$ cat src/rtl/approx_mult_error_monitor.sv
// rtl/approx_mult_error_monitor.sv - on-chip error statistics for approximate 16x16 multipliers
// Optional feature macro: AEM_BIAS_EN (signed bias accumulator driving sum_bias).
module approx_mult_error_monitor #(
  parameter int W     = 16,
  parameter int CNT_W = 16,
  parameter int ACC_W = 48
) (
  input  logic               clk,
  input  logic               rst_n,
  input  logic               in_valid,
  output logic               in_ready,
  input  logic [W-1:0]       in_a,
  input  logic [W-1:0]       in_b,
  input  logic [2*W-1:0]     in_p,
  input  logic               clear,
  output logic               busy,
  output logic [CNT_W-1:0]   sample_count,
  output logic [CNT_W-1:0]   err_count,
  output logic [2*W-1:0]     max_err,
  output logic [ACC_W-1:0]   sum_err,
  output logic [ACC_W-1:0]   sum_bias
);

  localparam int HALF = W / 2;
  localparam int IT_W = (HALF > 1) ? $clog2(HALF) : 1;

  typedef enum logic [1:0] {S_IDLE, S_MUL, S_CMP} state_t;

  state_t            state, state_nxt;
  logic [W-1:0]      b_r;
  logic [2*W-1:0]    a_sh;
  logic [2*W-1:0]    p_r;
  logic [2*W-1:0]    acc;
  logic [IT_W-1:0]   iter;
  logic [2*W-1:0]    addend;
  logic [2*W-1:0]    err_mag;
  logic [ACC_W:0]    sum_ext;
  logic              last_iter;
  logic              accept;

  assign last_iter = (iter == IT_W'(HALF - 1));
  assign accept    = (state == S_IDLE) && in_valid && !clear;

  // State register
  always_ff @(posedge clk or negedge rst_n) begin
    if (!rst_n) state <= S_IDLE;
    else        state <= state_nxt;
  end

  // Next-state logic; clear aborts anything in flight
  always_comb begin
    state_nxt = state;
    if (clear) begin
      state_nxt = S_IDLE;
    end else begin
      case (state)
        S_IDLE:  if (in_valid) state_nxt = S_MUL;
        S_MUL:   if (last_iter) state_nxt = S_CMP;
        S_CMP:   state_nxt = S_IDLE;
        default: state_nxt = S_IDLE;
      endcase
    end
  end

  // Handshake outputs depend on state only
  always_comb begin
    in_ready = (state == S_IDLE);
    busy     = (state != S_IDLE);
  end

  // Radix-4 partial product: a_sh already carries the 2i shift, 3A built as A + 2A
  always_comb begin
    case (b_r[1:0])
      2'd0:    addend = '0;
      2'd1:    addend = a_sh;
      2'd2:    addend = a_sh << 1;
      default: addend = a_sh + (a_sh << 1);
    endcase
  end

  // Error magnitude and widened sum for saturation detection
  always_comb begin
    err_mag = (acc >= p_r) ? (acc - p_r) : (p_r - acc);
    sum_ext = {1'b0, sum_err} + (ACC_W + 1)'(err_mag);
  end

  // Operand capture and iterative shift-add datapath
  always_ff @(posedge clk or negedge rst_n) begin
    if (!rst_n) begin
      a_sh <= '0;
      b_r  <= '0;
      p_r  <= '0;
      acc  <= '0;
      iter <= '0;
    end else if (accept) begin
      a_sh <= (2 * W)'(in_a);
      b_r  <= in_b;
      p_r  <= in_p;
      acc  <= '0;
      iter <= '0;
    end else if (state == S_MUL) begin
      acc  <= acc + addend;
      a_sh <= a_sh << 2;
      b_r  <= b_r >> 2;
      iter <= iter + IT_W'(1);
    end
  end

  // Statistics update in CMP; clear wins over a coincident update
  always_ff @(posedge clk or negedge rst_n) begin
    if (!rst_n) begin
      sample_count <= '0;
      err_count    <= '0;
      max_err      <= '0;
      sum_err      <= '0;
    end else if (clear) begin
      sample_count <= '0;
      err_count    <= '0;
      max_err      <= '0;
      sum_err      <= '0;
    end else if (state == S_CMP) begin
      if (sample_count != '1)
        sample_count <= sample_count + CNT_W'(1);
      if ((err_mag != '0) && (err_count != '1))
        err_count <= err_count + CNT_W'(1);
      if (err_mag > max_err)
        max_err <= err_mag;
      sum_err <= sum_ext[ACC_W] ? '1 : sum_ext[ACC_W-1:0];
    end
  end

`ifdef AEM_BIAS_EN
  logic signed [2*W:0]     bias_diff;
  logic signed [ACC_W+1:0] bias_diff_ext;
  logic signed [ACC_W+1:0] bias_cur_ext;
  logic signed [ACC_W+1:0] bias_sum;
  logic                    bias_ovf;
  logic [ACC_W-1:0]        bias_r;

  // Signed (P - exact) added with two guard bits, then clamped to the ACC_W signed range
  always_comb begin
    bias_diff     = $signed({1'b0, p_r}) - $signed({1'b0, acc});
    bias_diff_ext = bias_diff;
    bias_cur_ext  = $signed(bias_r);
    bias_sum      = bias_cur_ext + bias_diff_ext;
    bias_ovf      = !((bias_sum[ACC_W+1:ACC_W-1] == 3'b000) ||
                      (bias_sum[ACC_W+1:ACC_W-1] == 3'b111));
  end

  // Bias accumulator
  always_ff @(posedge clk or negedge rst_n) begin
    if (!rst_n) begin
      bias_r <= '0;
    end else if (clear) begin
      bias_r <= '0;
    end else if (state == S_CMP) begin
      if (bias_ovf)
        bias_r <= bias_sum[ACC_W+1] ? {1'b1, {(ACC_W-1){1'b0}}} : {1'b0, {(ACC_W-1){1'b1}}};
      else
        bias_r <= bias_sum[ACC_W-1:0];
    end
  end

  assign sum_bias = bias_r;
`else
  assign sum_bias = '0;
`endif

endmodule
$ cat config.mk
export PLATFORM = ihp-sg13g2
export DESIGN_NAME = approx_mult_error_monitor
export DESIGN_NICKNAME = d
export VERILOG_FILES = /design/src/rtl/approx_mult_error_monitor.sv
export SDC_FILE = /design/constraint.sdc
export NUM_CORES = 1
export LEC_CHECK = 0
export BUFFER_PORTS_ARGS = -buffer_cell sg13g2_buf_1
export CAP_MARGIN = 30
export CORE_MARGIN = 30
export CORE_UTILIZATION = 40
export CTS_CLUSTER_DIAMETER = 60
export DETAILED_ROUTE_END_ITERATION = 8
export SKIP_LAST_GASP = 1
export SLEW_MARGIN = 40
export SYNTH_ARGS = -nofsm -noshare
export SYNTH_HDL_FRONTEND = slang
export SYNTH_SLANG_ARGS = --single-unit
$ cat constraint.sdc
create_clock -name clk -period 4.1 [get_ports clk]
set_input_delay 1.23 -clock clk [delete_from_list [all_inputs] [get_ports clk]]
set_output_delay 1.23 -clock clk [all_outputs]
set_load 0.03 [all_outputs]
==> results of run 1 <==
## final cells by class
type	count	area, um2
repair buffers	584	4436
clock buffers	68	2976
inverters	166	909.0
fillers	5967	51470
multi-input cells	2268	22540
flip-flops and latches	229	11240
clock inverters	17	136.1
tie cells	48	348.4
## state kept, by name, indices dropped and copies added (netlist names)
| signal | cells |
|---|---|
| err_count | 16 |
| b_r | 16 |
| iter | 3 |
| state | 2 |
| sample_count | 16 |
| sum_err | 48 |
| a_sh | 32 |
| p_r | 32 |
| acc | 32 |
| max_err | 32 |
## stage by stage
stage                     area, um2  hold WS, ns  setup TNS, ns  total power [mW]
after floorplan               38240       0.2726              0             7.944
final                         42590       0.2929              0             12.57
after CTS                     41710       0.2964              0             12.24
after global routing          42590       0.3155        -0.8863             13.32
after global placement        38590       0.2867         -1.259             8.905
after detailed placement      38590       0.2902         -2.729             8.942
## per-layer routing
layer   GRT usage, %  vias up  routed length, um
Metal5             0        -                  3
Metal4       0.09523        2               2742
Metal3         14.20      440              42220
Metal2         18.80     9793              44260
Metal1             -    11060                  -
## critical path: stages (launching register included)
cell and delay (ns):
dfrbpq_1 0.22, xor2_1 0.14, or4_1 0.22, or2_1 0.13
a221oi_1 0.15, or3_1 0.16, a221oi_1 0.08, buf_2 0.14
buf_8 0.10, mux2_1 0.16, a22oi_1 0.11, o21ai_1 0.16
xor2_1 0.24, buf_2 0.14, xnor2_1 0.08, nor4_2 0.19
nand3_1 0.14, o21ai_1 0.15, a21o_1 0.14, a22oi_1 0.11
or3_1 0.16, a221oi_1 0.22, a21o_2 0.18, xor2_1 0.15
o21ai_1 0.08, a221oi_1 0.12
## worst paths after layout
path | startpoint | end
worst max-delay path | p_r[9] | sum_err[30]
worst min-delay path | b_r[14] | b_r[14]
worst max register to register | p_r[9] | sum_err[30]
worst min register to register | b_r[14] | b_r[14]
max in group asynchronous | rst_n | sum_err[9]
min in group asynchronous | rst_n | acc[18]
## power by group through the flow
stage / logic (mW) / registers [mW] / clock network, mW
after floorplan: 4.38 / 3.56 / 0
after global routing: 6.14 / 3.79 / 3.38
after detailed placement: 5.17 / 3.77 / 0
after global placement: 5.15 / 3.76 / 0
after CTS: 5.21 / 3.75 / 3.29
final: 5.55 / 3.75 / 3.27
## kinds of logic (layout without fill, tap and decap cells)
logic type      after synthesis  after routing  share of synthesized area [%]
compound gates              809            809                          21.54
flops                       229            229                          29.60
simple gates               1225           1225                          27.94
other cells                   1             48                        0.01915
xor+xnor                    174            174                          6.664
mux                          60             60                          2.877
buf+inv                     569            835                          11.37
## synth_stat cells, types with 24 or more instances
| library cell | instances | share of area, % |
|---|---|---|
| a21oi_1 | 212 | 5.1 |
| a221oi_1 | 81 | 3.1 |
| inv_1 | 164 | 2.4 |
| buf_1 | 285 | 5.5 |
| nor2b_1 | 49 | 1.2 |
| or2_1 | 39 | 0.93 |
| nor3_1 | 99 | 2.4 |
| nand2b_1 | 78 | 1.9 |
| nand3b_1 | 33 | 1.1 |
| dfrbpq_1 | 229 | 30 |
| and3_1 | 24 | 0.80 |
| buf_4 | 24 | 0.92 |
| xnor2_1 | 109 | 4.2 |
| mux2_1 | 59 | 2.8 |
| buf_2 | 88 | 2.1 |
| a21o_1 | 62 | 2.1 |
| xor2_1 | 65 | 2.5 |
| nor2_1 | 303 | 5.8 |
| nand3_1 | 114 | 2.7 |
| a22oi_1 | 76 | 2.2 |
| o21ai_1 | 374 | 9.0 |
| nand4_1 | 33 | 0.95 |
| nand2_1 | 311 | 6.0 |
| and2_1 | 68 | 1.6 |
| nor4_1 | 26 | 0.75 |
## what timing repair did
item | CTS | global route
gates resized for setup | 0 | 79
endpoints found under the setup margin | 59 | 84
pin swaps | 2 | 90
setup buffers | 2 | 75
hold endpoints to repair | 0 | 0
==> key figures, run 1 <==
Placed design
  – Pre-CTS WS: -0.09868 ns
  – Detailed placer's ending HPWL: 72.20 mm
  – Placed Cells: 3218
  – Input/output buffers: 181
  – RePlAce Congestion: 0.5279

Power and ir drop
  – Leak pwr: 3388 nW
  – Sequential fraction of design power: 29.9%
  – Pwr Density: 295.2 mW/mm2
  – Sw Share: 36.75%
  – VDD IR max: 6573 uV
  – P_int: 7.948 mW
  – NetSw: 4.619 mW
  – Comb pwr share: 44.2%
  – Clock share of power: 26.0%

Clock tree
  – Worst-skew pair later-pin latency: 0.29 ns
  – H-tree levels: 3
  – Clock slew at reported path FFs: 0.02 ns
  – CTS root buf: buf_16
  – Hold buffers post-CTS: 0
  – CTS tree: done
  – Clock Path Buffers: 3
  – Clock Sinks: 229
  – CTS buffer count: 50

Worst hold path
  – Tightest Hold Check Type: reg2reg
  – Hold path depth: 2

Layout
  – Commonest non-fill, non-tap cell in the layout: buf_1
  – Most frequent cells in the layout: buf_1 (530), o21ai_1 (374), nand2_1 (309)
  – Final std cells w/o fill: 3380
  – Fin util: 45.28%
  – Area growth, synth to finish: 12.36%
  – # nets final: 3415
  – ANT cells: 0
  – Fraction of layout cells with a size suffix above 1: 5.888%

Critical path
  – Setup crit end kind: flop
  – Worst R2R Path Depth: 25
  – Startpoint Class: flop
  – CP max FO: 6
  – Type of the worst setup path: reg2reg
  – Worst reg-to-reg setup slack: 0.10 ns
  – Crit path DAT: 4.14 ns
  – Crit path required time: 4.24 ns

Route
  – Antenna Nets Post-Route: 0
  – Via density: 6.301
  – DR DRC count: 0
  – Via count: 21300
  – Detailed router's first-iteration violation count: 969
  – Final WL: 89.22 mm
  – Avg WL per Cell: 26.40 um
  – Pre-antenna DRT Iters: 5

Timing
  – Highest clock rate: 0.2503 GHz
  – Worst Clk Skew: 0.008034 ns
  – Worst Max-Slew Pin Slew: 0.4432 ns
  – Final Hold Vio Count: 0
  – Endpoints failing setup: 0
  – Max-fanout violation count: 0
  – Tcrit/Tclk final: 97.45%
  – RSZ-0062 raised after global routing: yes
  – Setup ws final: 0.1044 ns
  – Fin. max-slew vios: 0
  – Tmin final: 3.996 ns
  – Rel. slew slack: 82.32%

Yosys
  – Mapped cell area: 0.03790 mm2
  – Post-synthesis cell type count: 39
  – Avg Cell Area, Syn: 12.36 um2
  – Synth warn: 1
  – Main synth FF type: dfrbpq_1
  – Gate Count Post-Synth: 3067
  – FF+latch count, synth: 229
  – Part of the Yosys area used for sequential elements: 29.60%

Global route
  – All-Layer GR Usage: 8.172%
  – Grt ovf: 0
  – Pin count of the biggest net entering global routing: 9
  – Vias in the first global route: 20610
  – Initial antenna violation count: 0
  – First-pass GRT wire length: 135.5 mm

Floorplanning
  – FP Rows: 81
  – Tap Cells: 0
  – Area of the core: 0.09406 mm2
  – Initial Util: 40.30%
  – Die X: 367.8 um
  – Die H: 367.8 um
  – IO Count: 230
  – Die area: 0.1353 mm2

Flow run
  – Maxcap violations: 0

Status
  – Status: completed
Power figures use the tool's default switching activity.
==> run 2: changes to the inputs <==
--- a/config.mk
+++ b/config.mk
@@ -11,6 +11,7 @@
 export CORE_UTILIZATION = 40
 export CTS_CLUSTER_DIAMETER = 60
 export DETAILED_ROUTE_END_ITERATION = 8
+export GPL_TIMING_DRIVEN = 0
 export SKIP_LAST_GASP = 1
 export SLEW_MARGIN = 40
 export SYNTH_ARGS = -nofsm -noshare
==> key figures, run 2 (synthesis gave the netlist of run 1 again) <==
Clock tree
  – Worst-skew pair later-pin latency: 0.28 ns
  – Hold buffers post-CTS: 0
  – H-tree levels: 3
  – CTS tree: done
  – Clock slew at reported path FFs: 0.02 ns
  – Clock Path Buffers: 3
  – Clock Sinks: 229
  – CTS root buf: buf_16
  – CTS buffer count: 48

Layout
  – Area occupied by multi-input gates: 0.02303 mm2
  – Max FFs per register: 48
  – # nets final: 3999
  – Final std cells w/o fill: 3955
  – Commonest non-fill, non-tap cell in the layout: buf_1
  – Most frequent cells in the layout: buf_1 (966), o21ai_1 (374), nand2_1 (289)
  – FF+latch area: 0.01124 mm2
  – Fraction of layout cells with a size suffix above 1: 11.20%
  – Largest Register: sum_err
  – Final Cell Area: 0.04899 mm2
  – ANT cells: 0
  – Fillers: 5516
  – Area growth, synth to finish: 29.24%
  – Fin util: 52.08%

Critical path
  – Type of the worst setup path: reg2reg
  – Critical Path Sink: sum_err[30]
  – Crit path DAT: 4.59 ns
  – First element of the critical path: p_r[10]
  – Crit Reg-Reg Startpoint: p_r[10]
  – Startpoint Class: flop
  – Worst reg-to-reg setup slack: -0.35 ns
  – CP max FO: 8
  – Setup crit end kind: flop
  – CP max stage delay: 0.24 ns
  – Crit-path slowest cell: or4_1
  – Most used cell, CP: buf_1
  – Crit path required time: 4.24 ns
  – Reg2reg end: sum_err[30]
  – Worst R2R Path Depth: 37

Route
  – Pre-antenna DRT Iters: 5
  – Avg WL per Cell: 28.21 um
  – DR DRC count: 0
  – Via density: 6.285
  – Via count: 24860
  – Final WL: 111.6 mm
  – Wl on Metal2: 54.03 mm
  – Detailed router's first-iteration violation count: 1671
  – DR WL Metal4: 9.314 mm
  – Routed wl Metal3: 48.02 mm
  – Antenna Nets Post-Route: 0

Status
  – Failing checks: negative setup slack
  – Status: complete, but fails checks

Flow run
  – Maxcap violations: 0

Floorplanning
  – Die X: 367.8 um
  – Tap Cells: 0
  – Die area: 0.1353 mm2
  – Area of the core: 0.09406 mm2
  – Die H: 367.8 um
  – FP Rows: 81
  – IO Count: 230
  – Initial Util: 40.30%

Power and ir drop
  – Total power: 13.73 mW
  – Leak pwr: 3111 nW
  – Pwr Density: 280.3 mW/mm2
  – VDD IR max: 5461 uV

Global route
  – First-pass GRT wire length: 159.5 mm
  – Grt ovf: 0
  – All-Layer GR Usage: 9.896%
  – Initial antenna violation count: 0
  – Vias in the first global route: 22920
  – Pin count of the biggest net entering global routing: 9

Placed design
  – Area after DPL: 0.04099 mm2
  – Detailed placer's ending HPWL: 84.27 mm
  – RePlAce Congestion: 0.5223
  – Input/output buffers: 180
  – Placed Cells: 3492

Timing
  – Fin. max-slew vios: 0
  – Setup ws final: -0.3522 ns
  – WHS: 0.2939 ns
  – Tmin final: 4.452 ns
  – Max-fanout violation count: 0
  – Rel. slew slack: 82.76%
  – Endpoints failing setup: 80
  – Worst Max-Slew Pin Slew: 0.4323 ns
  – Highest clock rate: 0.2246 GHz
  – Tcrit/Tclk final: 108.6%
  – Final Hold Vio Count: 0
  – RSZ-0062 raised after global routing: yes
  – Worst Clk Skew: 0.007451 ns

Worst hold path
  – Tightest Hold Check Type: reg2reg
[run 2: changes by cell type in the layout (fill, tap and decap cells not counted), sizes merged]
cell / change
buf: +580
inv: -5
[run 2: how the worst min path moves through the flow]
| stage | start | to | slack, ns | depth (start not counted) |
|---|---|---|---|---|
| 4_1_cts | b_r[14] | b_r[14] | 0.30 | 2 |
| 5_1_grt | b_r[5] | b_r[5] | 0.31 | 2 |
| 2_1_floorplan | b_r[14] | b_r[14] | 0.27 | 2 |
| 3_3_place_gp | b_r[14] | b_r[14] | 0.28 | 2 |
| 6_report | b_r[14] | b_r[14] | 0.29 | 2 |
| 3_5_place_dp | b_r[14] | b_r[14] | 0.29 | 2 |
[run 2: what timing repair did]
| item | in CTS | in global routing |
|---|---|---|
| setup endpoints to repair | 82 | 102 |
| setup buffers | 240 | 220 |
| gates resized for setup | 188 | 202 |
| pin swaps | 90 | 168 |
[run 2: cell type report]
type	count	share of cell area, %
Inverter	166	1.911
Clock inverter	12	0.1815
Multi-Input combinational cell	2268	47.01
Buffer	359	7.063
Tie cell	48	0.7111
Clock buffer	62	5.474
Sequential cell	229	22.95
Timing Repair Buffer	811	14.70
[run 2: metal layers]
metal | global-route usage, % | part of all wire [%] | vias to the layer above
Metal5 | 0.01990 | 0.18 | -
Metal4 | 0.5929 | 8.3 | 33
Metal3 | 15.91 | 43 | 1222
Metal2 | 23.88 | 48 | 11350
Metal1 | - | - | 12250
[run 2: worst max-delay path, delay by kind of cell (launching register included)]
family                 cells  cell delay (ns)
multiplexers               1             0.15
buffers and inverters     18             1.51
XOR/XNOR                   3             0.32
AO/OA/AOI/OAI              9             1.13
flip-flops                 1             0.20
AND/OR/NAND/NOR            6             1.00
[run 2: stage by stage]
stage	setup TNS, ns	worst slack [ns]
2_1_floorplan	0	0.4640
3_3_place_gp	-732.86	-3.276
3_5_place_dp	-133.89	-1.869
4_1_cts	-1.222	-0.1262
5_1_grt	-36.71	-0.5875
6_report	-15.67	-0.3522
[run 2: where the power goes]
part           total [mW]  internal (mW)  switching, mW
logic                7.14           2.96           4.17
clock network        2.99           2.10          0.882
registers            3.61           3.48          0.121
==> run 3: changes to the inputs <==
--- a/config.mk
+++ b/config.mk
@@ -12,6 +12,7 @@
 export CTS_CLUSTER_DIAMETER = 60
 export DETAILED_ROUTE_END_ITERATION = 8
 export GPL_TIMING_DRIVEN = 0
+export SKIP_CTS_REPAIR_TIMING = 1
 export SKIP_LAST_GASP = 1
 export SLEW_MARGIN = 40
 export SYNTH_ARGS = -nofsm -noshare
==> key figures, run 3 (synthesis gave the netlist of run 1 again) <==
Layout
  – Commonest non-fill, non-tap cell in the layout: buf_1
  – Max FFs per register: 48
  – # nets final: 3829
  – Area growth, synth to finish: 26.10%
  – Most frequent cells in the layout: buf_1 (784), o21ai_1 (374), nand2_1 (293)
  – ANT cells: 0
  – Largest Register: sum_err
  – Fraction of layout cells with a size suffix above 1: 11.84%

Clock tree
  – Clock slew at reported path FFs: 0.02 ns
  – CTS root buf: buf_16
  – Clock Sinks: 229
  – CTS buffer count: 48
  – Worst-skew pair later-pin latency: 0.28 ns
  – Clock Path Buffers: 3
  – H-tree levels: 3
  – CTS tree: done

Floorplanning
  – IO Count: 230
  – Die area: 0.1353 mm2
  – Die H: 367.8 um
  – Initial Util: 40.30%
  – Tap Cells: 0
  – FP Rows: 81
  – Area of the core: 0.09406 mm2
  – Die X: 367.8 um

Timing
  – Worst Max-Slew Pin Slew: 0.4399 ns
  – Endpoints failing setup: 84
  – Highest clock rate: 0.2277 GHz
  – Setup TNS: -12.75 ns
  – RSZ-0062 raised after global routing: yes
  – Fin. max-slew vios: 0
  – Tcrit/Tclk final: 107.1%
  – Setup ws final: -0.2927 ns
  – Worst Clk Skew: 0.005818 ns
  – Max-fanout violation count: 0
  – Final Hold Vio Count: 0
  – WHS: 0.2926 ns
  – Tmin final: 4.393 ns
  – Rel. slew slack: 82.46%

Critical path
  – CP max FO: 8
  – Crit Reg-Reg Startpoint: p_r[2]
  – Setup crit end kind: flop
  – Most used cell, CP: o21ai_1
  – CP max stage delay: 0.23 ns
  – Crit-path slowest cell: a221oi_1
  – Crit path DAT: 4.52 ns
  – Crit-path leading delay family: compound AO/OA/AOI/OAI gates
  – First element of the critical path: p_r[2]
  – Crit path required time: 4.23 ns
  – WP buf/inv: 9
  – Startpoint Class: flop
  – Type of the worst setup path: reg2reg

Placed design
  – Detailed placer's ending HPWL: 84.27 mm
  – Input/output buffers: 180
  – RePlAce Congestion: 0.5223

Power and ir drop
  – Pwr Density: 280.8 mW/mm2
  – Leak pwr: 3164 nW
  – VDD IR max: 5826 uV

Status
  – Failing checks: negative setup slack
  – Status: complete, but fails checks

Global route
  – Metal2 usage: 22.54%
  – Initial antenna violation count: 0
  – Vias in the first global route: 21790
  – Pin count of the biggest net entering global routing: 9
  – First-pass GRT wire length: 151.4 mm
  – GRT Metal4 Usage: 0.2028%
  – Grt ovf: 0
  – Grt Metal3 use: 15.58%
  – All-Layer GR Usage: 9.418%
  – GRT busiest layer: Metal2

Route
  – Avg WL per Cell: 28.42 um
  – DR DRC count: 0
  – Antenna Nets Post-Route: 0
  – Via density: 6.310
  – Via count: 23880
  – Pre-antenna DRT Iters: 5
  – Detailed router's first-iteration violation count: 1539
  – Final WL: 107.6 mm

Worst hold path
  – HP Start: b_r[14]
  – Tightest Hold Check Type: reg2reg

Flow run
  – Maxcap violations: 0
run 3: cell type report:
type | instances | area [um2]
flip-flops and latches | 229 | 11230
inverters | 166 | 930.8
plain buffers | 383 | 3674
fillers | 5634 | 46260
tie cells | 48 | 348.4
clock buffers | 62 | 2682
repair buffers | 617 | 5815
multi-input cells | 2268 | 23030
clock inverters | 12 | 88.91
run 3: worst register-to-register path: cells and delay by family, from the launching register on:
family | cells | stage delay, ns
and+or+nand+nor | 6 | 0.95
DFF | 1 | 0.18
buffers and inverters | 9 | 0.93
xor gates and xnor gates | 2 | 0.36
muxes | 1 | 0.18
AOI/OAI and AO/OA | 13 | 1.63
run 3: per-layer routing:
layer	up-vias	routed length [um]
Metal5	-	123
Metal4	18	7245
Metal3	993	47330
Metal2	10970	52850
Metal1	11900	-
run 3: where the power goes:
part | total [mW] | switching [mW] | internal (mW)
registers | 3.57 | 0.0942 | 3.48
logic | 6.86 | 4.04 | 2.82
clock network | 2.99 | 0.880 | 2.10
run 3: worst paths after layout:
| path | endpoint | slack (ns) | cells after the start |
|---|---|---|---|
| worst max-delay path | sum_err[22] | -0.29 | 31 |
| worst min-delay path | b_r[14] | 0.29 | 2 |
| worst max register to register | sum_err[22] | -0.29 | 31 |
| worst min register to register | b_r[14] | 0.29 | 2 |
| max in group asynchronous | a_sh[17] | 1.56 | 7 |
| min in group asynchronous | p_r[30] | 1.56 | 3 |
run 3: metrics by stage:
stage                     total power [mW]  util [%]  cell area, um2  cells  worst slack (ns)
after detailed placement             9.414     43.58           40990   3492            -1.869
after CTS                            12.42     46.52           43760   3566            -1.903
after global placement               9.185     42.05           39550   3294            -3.276
after global routing                 14.14     50.82           47800   3785           -0.5331
after floorplan                      7.944         -           38240   3114            0.4640
final                                13.42     50.82           47800   3785           -0.2927
